## src/rtl/slow_clk_monitor.sv

```systemverilog
// Measures period and high time of a slow asynchronous strobe in clk_in cycles; flags lock and stall.
// Latency: edge pulses and measurements appear 2-3 clk_in cycles after the asynchronous input edge.
// Backpressure: none; outputs are free-running strobes and held registers, no handshake.
module slow_clk_monitor #(
  parameter int CNT_W      = 16,
  parameter int TIMEOUT    = 1000,
  parameter int TOL        = 1,
  parameter int LOCK_COUNT = 4
) (
  input  logic             clk_in,
  input  logic             rst,
  input  logic             clk_slow,
  output logic             rise_pulse,
  output logic             fall_pulse,
  output logic [CNT_W-1:0] period,
  output logic [CNT_W-1:0] high_time,
  output logic             meas_valid,
  output logic             locked,
  output logic             stalled
);

  localparam int MC_W = $clog2(LOCK_COUNT + 1);
  localparam logic [CNT_W-1:0] CNT_MAX   = '1;
  localparam logic [CNT_W-1:0] CNT_ONE   = CNT_W'(1);
  localparam logic [CNT_W-1:0] TIMEOUT_V = CNT_W'(TIMEOUT);
  localparam logic [CNT_W-1:0] TOL_V     = CNT_W'(TOL);
  localparam logic [MC_W-1:0]  LC_V      = MC_W'(LOCK_COUNT);
  localparam logic [MC_W-1:0]  MC_ONE    = MC_W'(1);

  // s1/s2 form the synchronizer, s3 is one cycle of history for edge detection
  logic             s1, s2, s3;
  logic [CNT_W-1:0] cnt;
  logic             armed;
  logic             have_prev;
  logic [MC_W-1:0]  match_cnt;

  logic             rise_evt;
  logic             fall_evt;
  logic             timeout_hit;
  logic [CNT_W-1:0] diff;
  logic             within_tol;
  logic [MC_W-1:0]  match_inc;

  assign rise_evt    = s2 & ~s3;
  assign fall_evt    = ~s2 & s3;
  assign timeout_hit = (cnt == TIMEOUT_V);
  // compare the running count against the previous period before it is overwritten
  assign diff        = (cnt >= period) ? (cnt - period) : (period - cnt);
  assign within_tol  = (diff <= TOL_V);
  assign match_inc   = (match_cnt == LC_V) ? match_cnt : (match_cnt + MC_ONE);

  // Synchronize the input, register edge pulses and run the saturating cycle counter
  always_ff @(posedge clk_in or posedge rst) begin
    if (rst) begin
      s1         <= 1'b0;
      s2         <= 1'b0;
      s3         <= 1'b0;
      rise_pulse <= 1'b0;
      fall_pulse <= 1'b0;
      meas_valid <= 1'b0;
      cnt        <= '0;
    end else begin
      s1         <= clk_slow;
      s2         <= s1;
      s3         <= s2;
      rise_pulse <= rise_evt;
      fall_pulse <= fall_evt;
      meas_valid <= rise_evt & armed;
      if (rise_evt) begin
        cnt <= CNT_ONE;
      end else if (cnt != CNT_MAX) begin
        cnt <= cnt + CNT_ONE;
      end
    end
  end

  // Capture period/high time, track consecutive matching periods and detect stalls
  always_ff @(posedge clk_in or posedge rst) begin
    if (rst) begin
      period    <= '0;
      high_time <= '0;
      locked    <= 1'b0;
      stalled   <= 1'b0;
      armed     <= 1'b0;
      have_prev <= 1'b0;
      match_cnt <= '0;
    end else if (rise_evt) begin
      // a rise always re-arms and clears a stall; only an armed rise yields a measurement
      armed   <= 1'b1;
      stalled <= 1'b0;
      if (armed) begin
        period <= cnt;
        if (!have_prev) begin
          have_prev <= 1'b1;
          match_cnt <= '0;
        end else if (within_tol) begin
          match_cnt <= match_inc;
          if (match_inc == LC_V) begin
            locked <= 1'b1;
          end
        end else begin
          match_cnt <= '0;
          locked    <= 1'b0;
        end
      end
    end else begin
      if (fall_evt && armed) begin
        high_time <= cnt;
      end
      // the rise branch above takes priority, so a period of exactly TIMEOUT still measures
      if (timeout_hit) begin
        stalled   <= 1'b1;
        armed     <= 1'b0;
        have_prev <= 1'b0;
        locked    <= 1'b0;
        match_cnt <= '0;
      end
    end
  end

endmodule

```

## config.mk

```make
export PLATFORM = asap7
export DESIGN_NAME = slow_clk_monitor
export DESIGN_NICKNAME = d
export VERILOG_FILES = /design/src/rtl/slow_clk_monitor.sv
export SDC_FILE = /design/constraint.sdc
export NUM_CORES = 1
export LEC_CHECK = 0
export ABC_CLOCK_PERIOD_IN_PS = 840
export BUFFER_PORTS_ARGS = -buffer_cell BUFx2_ASAP7_75t_R
export CORE_ASPECT_RATIO = 1.1
export CORE_MARGIN = 0.5
export CORE_UTILIZATION = 47
export CORNER = TC
export DETAILED_ROUTE_END_ITERATION = 6
export PLACE_DENSITY = 0.78
export REMOVE_ABC_BUFFERS = 1
export SKIP_LAST_GASP = 1
export SLEW_MARGIN = 10
export SYNTH_ARGS = -nofsm -noshare
export SYNTH_HDL_FRONTEND = slang
export SYNTH_SLANG_ARGS = --single-unit
```

## constraint.sdc

```tcl
# times in ps, capacitances in fF
create_clock -name clk_in -period 840 [get_ports clk_in]
set_input_delay 126 -clock clk_in [delete_from_list [all_inputs] [get_ports clk_in]]
set_output_delay 126 -clock clk_in [all_outputs]
set_load 0.5 [all_outputs]
```

# [Yosys cells after proc, flatten, opt, wreduce, memory -nomap -nowiden]
# Cells that the tools add are included.
# W data, S select, Z words.
[word_totals] register_bits=61 inputBits=3 output_inout_bits=37
[classes] addsub=4 n_lt_le_gt_ge=2 eq_ne=7 mux=20 n_bitwise=6 reduce_logical=7
[ops] cell="$mux W16" n=3
[ops] cell="$sub A16 B16 Y16" n=2
[ops] cell="$mux W3" n=6
[ops] cell="$add A16 B1 Y16 const B" n=1
[ops] cell="$eq A16 B10 Y1 const B" n=1
[ops] cell="$ge A16 B16 Y1" n=1
[ops] cell="$le A16 B1 Y1 const B" n=1
[ops] cell="$ne A16 B16 Y1 const B" n=1
[ops] cell="$mux W1" n=11
[ops] cell="$eq A3 B3 Y1 const B" n=2
[ops] cell="$reduce_and A2 Y1" n=3
[ops] cell="$ne A2 B2 Y1 const B" n=2
[ops] cell="$reduce_and A4 Y1" n=1
[ops] cell="$reduce_bool A2 Y1" n=2
[ops] cell="$add A3 B1 Y3 const B" n=1
[ops] cell="$and A1 B1 Y1" n=3
[ops] cell="$ne A3 B2 Y1 const B" n=1
[ops] cell="$not A1 Y1" n=3
[ops] cell="$logic_and A1 B1 Y1" n=1

# [Depth between registers and ports, before layout]
# Gate-level depths: netlist of the first run.
[logic_depth] word_depth=8 ltp_mapped=14 depth_no_buf=11

# [Least setup slack after synthesis of the first run]
# OpenSTA, ideal clock, no wires.
[synth_path] kind="flip-flop to flip-flop" from="register cnt[3]" to="register locked" setup_ps=18.8 arrival_ps=470.8 slack_ps=350.4 stages_incl_launch_ff=14 n_path_buf=2 synth_period_minus_slack_ps=489.6 path_cell_list="DFFASRHQNx1 > BUFx6f > XNOR2x1 > AND4x1 > OA211x2 > NOR3x2 > OAI21x1 > BUFx6f > AOI211x1 > OA21x2 > OR5x1 > OR5x1 > OAI21x1 > OA21x2"
[synth_via] elab_chain_len=7
[synth_rtl] element="start, declared" line="32" text="logic [CNT_W-1:0] cnt;"
[synth_rtl] element="start signal, assigned" line="72" text="cnt <= cnt + CNT_ONE;"
[synth_rtl] element="$sub A16 B16 Y16 or $ge A16 B16 Y1 (tied branches)" line="48" text="assign diff = (cnt >= period) ? (cnt - period) : (period - cnt);"
[synth_rtl] element="$mux W16" line="48"
[synth_rtl] element="$le A16 B1 Y1" line="49" text="assign within_tol = (diff <= TOL_V);"
[synth_rtl] element="$mux W1" line="96" text="end else if (within_tol) begin"
[synth_rtl] element="$mux W1" line="93" text="if (!have_prev) begin"
[synth_rtl] element="$mux W1" line="91" text="if (armed) begin"
[synth_rtl] element="$mux W1" line="87" text="end else if (rise_evt) begin"
[synth_rtl] element="end signal, assigned" line="82" text="locked <= 1'b0;"
[synth_rtl] element="end signal, assigned" line="99" text="locked <= 1'b1;"
[synth_rtl] element="end signal, assigned" line="103" text="locked <= 1'b0;"
[synth_rtl] element="end, declared" line="18" text="output logic locked,"
# Several ways; a longest one is shown, not always the timed one. The select of a mux whose other input is x is not followed.
# A chain may end at the register's enable or synchronous reset.

# [Final worst setup path of the first run]
[layout_path] from="register cnt[3]" to="register match_cnt[1]"
[layout_via] elab_chain_len=7
[layout_rtl] element="$sub A16 B16 Y16 or $ge A16 B16 Y1 (tied branches)" line="48"
[layout_rtl] element="$mux W16" line="48"
[layout_rtl] element="$le A16 B1 Y1" line="49"
[layout_rtl] element="$mux W3" line="96"
[layout_rtl] element="$mux W3" line="93"
[layout_rtl] element="$mux W3" line="91"
[layout_rtl] element="$mux W3" line="87"
[layout_rtl] element="end signal, assigned" line="97" text="match_cnt <= match_inc;"
[layout_rtl] element="end, declared" line="35" text="logic [MC_W-1:0] match_cnt;"
# Several ways; a longest one is shown, not always the timed one. The select of a mux whose other input is x is not followed.

==> results of run 1 <==
## layout by cell type, fill, tap and decap left out, types with 3 or more instances in the layout
master	Yosys	routed
OR2x2	7	7
MAJx2	14	14
DFFASRHQNx1	61	61
AO221x1	4	4
AO32x1	4	4
OR3x1	19	19
TIEHIx1	1	61
XOR2x2	5	5
AOI211x1	7	7
OA21x2	60	60
XNOR2x2	26	26
INVx1	73	72
OR5x1	5	5
NOR3x1	7	7
AOI21x1	3	3
AND2x2	29	29
AND3x1	19	19
BUFx3	9	3
NOR2x1	16	16
NAND2x1	62	62
AO21x1	20	20
XNOR2x1	3	3
AND4x1	6	6
AO22x1	8	8
OAI21x1	13	13
BUFx4	0	9
OR4x1	6	6
OA211x2	9	9
AND5x1	3	3
BUFx2	20	41
## synth_stat cells (all sizes together) (14+ instances only)
master	n	area share, %
OR3	19	2.4
MAJ	14	2.7
NOR2	16	2.0
BUF	31	3.7
AND2	29	3.7
XNOR2	29	6.8
INV	73	4.6
AND3	19	2.4
DFFASRHQN	61	33
OA21	60	8.9
AO21	21	2.7
NAND2	62	7.8
## layer usage
| metal | vias to the layer above | track usage [%] |
|---|---|---|
| M1 | 1898 | - |
| M2 | 2741 | 21.30 |
| M3 | 248 | 20.71 |
| M4 | 44 | 1.852 |
| M5 | 2 | 2.160 |
| M6 | 0 | 0 |
| M7 | - | 0 |
## worst max-delay path by stage
stage                     startpoint            to  slack [ps]  depth (start not counted)
after floorplan               cnt[3]        locked         310                         11
after global placement        cnt[3]        locked         285                         11
after detailed placement      cnt[3]  match_cnt[1]         273                         11
after CTS                     cnt[3]  match_cnt[1]         268                         11
after global routing          cnt[3]  match_cnt[1]         248                         11
final                         cnt[3]  match_cnt[1]         258                         11
## power by group
group | internal, uW | switching [uW]
sequential | 78.6 | 15.5
clock | 30.9 | 29.3
combinational | 78.0 | 77.4
total | 187 | 122
## sequential cells by signal, indices dropped and copies added, names as in the netlist, 3 cells and up
name / flops
cnt: 16
period: 16
match_cnt: 3
high_time: 16
## final cells by class
type,instances,area share (%)
multi-input cells,368,52.58
flip-flops and latches,61,30.20
inverters,73,4.190
repair buffers,42,4.056
well taps,92,3.504
tie cells,61,3.485
clock buffers,13,1.885
clock inverters,1,0.09522
## logic make-up (layout without fill, tap and decap cells)
group | Yosys count | count (layout) | synth area share (%)
other cells | 1 | 61 | 0.06325
flops | 61 | 61 | 33.44
fa+ha+maj | 14 | 14 | 2.657
xor+xnor | 34 | 34 | 7.949
simple gates | 182 | 182 | 24.86
buf+inv | 104 | 129 | 8.286
compound gates | 138 | 138 | 22.75
## through the flow
step | std cells | setup slack, ps | hold WS, ps
6_report | 711 | 258.4 | 47.18
5_1_grt | 711 | 247.9 | 50.14
4_1_cts | 711 | 267.7 | 48.24
3_5_place_dp | 697 | 273.2 | 48.60
3_3_place_gp | 697 | 285.3 | 48.52
2_1_floorplan | 563 | 310.0 | 46.63
==> impl_metrics.env, run 1 <==
export IMPL_pin_count=40
export IMPL_design_area_um2=76.56
export IMPL_vias=4933
export IMPL_setup_viol=0
export IMPL_worst_path_largest_cell_delay_ps=92
export IMPL_status="finished, final reports clean"
export IMPL_first_iter_violations=78
export IMPL_drt_wl_total_um=1311
export IMPL_synth_area_per_cell_um2=0.1295
export IMPL_dpl_cell_area_um2=75.04
export IMPL_core_area_um2=142.9
export IMPL_via_per_inst=6.938
export IMPL_fin_worst_skew_ps=4.392
export IMPL_cts_root_buffer="BUFx4"
export IMPL_cp_slowest_cell="DFFASRHQNx1"
export IMPL_grt_max_degree=62
export IMPL_grt_pass1_vias=4645
export IMPL_synth_cell_types=40
export IMPL_reg2reg_slack_ps=258
export IMPL_drive_above_1_share_pct=34.73
export IMPL_crit_top_cell="OR5x1"
export IMPL_crit_path_end_kind="register"
export IMPL_cts_sinks=61
export IMPL_grt_pass1_wl_um=2168
export IMPL_num_rows=46
export IMPL_p_leak_uw=0.05479
export IMPL_startpoint_type="register"
export IMPL_period_needed_ps=581.6
export IMPL_rsz0062_at_grt="no"
export IMPL_fin_nets=619
export IMPL_irDropWorstVdd_v=0.001585
export IMPL_power_density_mw_per_mm2=4046
export IMPL_ant_nets=0
export IMPL_cp_buffers_inverters=0
export IMPL_cts_tree="built"
export IMPL_synthToLayoutAreaGrowth_pct=10.71
export IMPL_post_drt_wl_per_cell_um=1.844
export IMPL_first_pass_iters=4
export IMPL_crit_fanout=18
export IMPL_die_y_um=13.72
export IMPL_m3_wirelength_um=690
export IMPL_wl_m4_um=93
export IMPL_reg2reg_from="cnt[3]"
export IMPL_die_area_um2=172.4
export IMPL_grt_ovfl_total=0
export IMPL_hold_violations=0
export IMPL_drv_cap=0
export IMPL_clock_latency_ps=62
export IMPL_whs_path_depth=1
export IMPL_multi_input_area_um2=40.26
export IMPL_cts_repair_resized=0
export IMPL_cts_made_buffers=9
export IMPL_die_x_um=12.57
export IMPL_ff_latch_area_um2=23.12
export IMPL_gp_congestion=0.6083
export IMPL_drc_errors=0
export IMPL_clk_pin_slew_ps=19
export IMPL_critPathRequiredTime_ps=885
export IMPL_netlist_area_um2=69.15
export IMPL_post_cts_setup_buffers=0
export IMPL_hp_class="reg2reg"
export IMPL_async_reset_ff_share_pct=100.0
export IMPL_synth_cells=534
export IMPL_hp_start="s1"
export IMPL_ctsHoldBuffers=0
export IMPL_synth_main_ff_cell="DFFASRHQNx1"
export IMPL_reg2regPathDepth=11
export IMPL_crit_path_cell_trace="XNOR2x1 > AND4x1 > OA211x2 > NOR3x2 > OAI21x1 > NOR3x1 > OR4x1 > OR5x1 > OR5x1 > AOI211x1 > AO21x2"
export IMPL_max_clock_freq_mhz=1719
export IMPL_synth_seq_cells=61
export IMPL_htree_levels=3
export IMPL_initial_utilization_pct=48.41
export IMPL_fin_tns_setup_ps=0
export IMPL_utilization_pct=53.59
export IMPL_crit_family="simple AND/OR/NAND/NOR gates"
export IMPL_reg2reg_to="match_cnt[1]"
export IMPL_synth_warnings=1
export IMPL_slew_viol_final=0
export IMPL_worstMarginPinSlew_ps=180.0
export IMPL_grt_usage_pct=9.537
export IMPL_port_buffers=39
export IMPL_cp_arrival_ps=626
export IMPL_synth_seq_area_share_pct=33.44
export IMPL_fin_crit_sh_pct=69.24
export IMPL_slew_headroom_pct=43.74
export IMPL_antenna_cells=0
export IMPL_hold_end="s2"
export IMPL_hpwl_um=980.5
export IMPL_path_class="reg2reg"
export IMPL_finalPower_uw=309.8
export IMPL_fill_cells=747
export IMPL_m2_length_um=502
export IMPL_clockBufferDepth=2
No activity file was read; power rests on OpenSTA's default activity.
==> run 2: changes to the inputs <==
Settings changed: ABC_CLOCK_PERIOD_IN_PS 840 to 610.
Clock period 840 ps to 610 ps, I/O delays scaled along.
==> run 2 against run 1 <==
Compared with the run above: largest cell class unchanged; first-iteration DRC count stayed put; worst hold slack got worse by 18 ps; maximum frequency grew 3.4%.
==> impl_metrics.env, run 2 (synthesis results as in run 1) <==
export IMPL_drv_cap=0
export IMPL_vias=5032
export IMPL_fin_worst_skew_ps=4.346
export IMPL_drive_above_1_share_pct=35.67
export IMPL_cp_slowest_cell="DFFASRHQNx1"
export IMPL_finalPower_uw=439.9
export IMPL_period_needed_ps=562.4
export IMPL_reg2reg_from="cnt[5]"
export IMPL_crit_fanout=18
export IMPL_die_y_um=13.72
export IMPL_whs_ps=29.49
export IMPL_irDropWorstVdd_v=0.001817
export IMPL_cp_startpoint="cnt[5]"
export IMPL_reg2regPathDepth=11
export IMPL_cts_sinks=61
export IMPL_max_clock_freq_mhz=1778
export IMPL_antenna_cells=0
export IMPL_worstMarginPinSlew_ps=188.8
export IMPL_htree_levels=3
export IMPL_path_class="reg2reg"
export IMPL_slew_headroom_pct=41.00
export IMPL_whs_path_depth=1
export IMPL_initial_utilization_pct=48.41
export IMPL_critPathRequiredTime_ps=654
export IMPL_status="finished, final reports clean"
export IMPL_rsz0062_at_grt="no"
export IMPL_synthToLayoutAreaGrowth_pct=12.02
export IMPL_endpoint="locked"
export IMPL_m2_length_um=525
export IMPL_die_area_um2=172.4
export IMPL_worst_path_largest_cell_delay_ps=95
export IMPL_ant_nets=0
export IMPL_cts_root_buffer="BUFx4"
export IMPL_first_pass_iters=4
export IMPL_num_rows=46
export IMPL_grt_max_degree=62
export IMPL_clockBufferDepth=2
export IMPL_reg2reg_to="locked"
export IMPL_crit_path_cell_trace="XNOR2x2 > AND4x1 > OA211x2 > NOR3x2 > OAI21x1 > NOR3x1 > OR4x1 > OR5x1 > OR5x1 > OAI21x1 > OA21x2"
export IMPL_power_density_mw_per_mm2=5679
export IMPL_cts_made_buffers=9
export IMPL_pin_count=40
export IMPL_core_area_um2=142.9
export IMPL_clk_pin_slew_ps=20
export IMPL_post_cts_setup_buffers=0
export IMPL_grt_pass1_vias=4582
export IMPL_fill_cells=767
export IMPL_clock_latency_ps=63
export IMPL_hold_violations=0
export IMPL_grt_pass1_wl_um=2201
export IMPL_grt_usage_pct=9.822
export IMPL_reg2reg_slack_ps=48
export IMPL_slew_viol_final=0
export IMPL_hp_class="in2reg"
export IMPL_hpwl_um=1024
export IMPL_top_regs="cnt (16), high_time (16), period (16)"
export IMPL_final_cell_mix="INVx1 (72), NAND2x1 (62), DFFASRHQNx1 (61), TIEHIx1 (61), OA21x2 (60)"
export IMPL_setup_viol=0
export IMPL_gp_congestion=0.6268
export IMPL_p_leak_uw=0.05641
export IMPL_startpoint_type="register"
export IMPL_final_common_cell="INVx1"
export IMPL_first_iter_violations=78
export IMPL_layout_setup_ws_ps=47.59
export IMPL_crit_path_end_kind="register"
export IMPL_dp_slack_ps=61.46
export IMPL_drc_errors=0
export IMPL_post_drt_wl_per_cell_um=1.885
export IMPL_port_buffers=39
export IMPL_fin_crit_sh_pct=92.20
export IMPL_via_per_inst=6.989
export IMPL_fin_nets=627
export IMPL_cp_arrival_ps=607
export IMPL_wl_m4_um=91
export IMPL_grt_ovfl_total=0
export IMPL_ctsHoldBuffers=0
export IMPL_fin_tns_setup_ps=0
export IMPL_m3_wirelength_um=703
export IMPL_cts_repair_resized=0
export IMPL_die_x_um=12.57
export IMPL_cts_tree="built"
export IMPL_drt_wl_total_um=1357
## run 2: area by class of cell
type	instances	area, um2	share of cell area [%]
tie	61	2.668	3.444
sequential	61	23.12	29.85
tap	92	2.683	3.463
inverter	73	3.208	4.141
multi-input combinational	368	40.26	51.97
timing repair buffer	50	3.805	4.912
clock buffer	15	1.720	2.221
## run 2: power breakdown
part,switching [uW],internal (uW)
Sequential,15.7,108
Combinational,115,110
Clock,40.7,50.3
## run 2: critical path, delay by kind of cell (launching register included)
family                    cells  cell delay, ps
xor gates and xnor gates      1              45
and+or+nand+nor               6             249
DFF                           1              95
AOI/OAI and AO/OA             4             151
## run 2: worst min-delay path by stage
stage / from / endpoint / slack (ps)
after CTS: clk_slow / s1 / 29
after global placement: s1 / s2 / 49
after detailed placement: s1 / s2 / 48
final: clk_slow / s1 / 29
after floorplan: s1 / s2 / 47
after global routing: clk_slow / s1 / 25
## run 2: layer usage
layer,vias to the layer above,GRT usage (%)
M6,0,0
M1,1914,-
M4,45,2.058
M5,2,2.563
M2,2812,22.76
M3,259,20.29
M7,-,0
## run 2: per-stage QoR
step / util [%] / cells / instance area (um2)
after global placement: 53.02 / 705 / 75.74
final: 54.23 / 720 / 77.46
after detailed placement: 53.02 / 705 / 75.74
after global routing: 54.23 / 720 / 77.46
after CTS: 54.23 / 720 / 77.46
after floorplan: - / 563 / 69.24
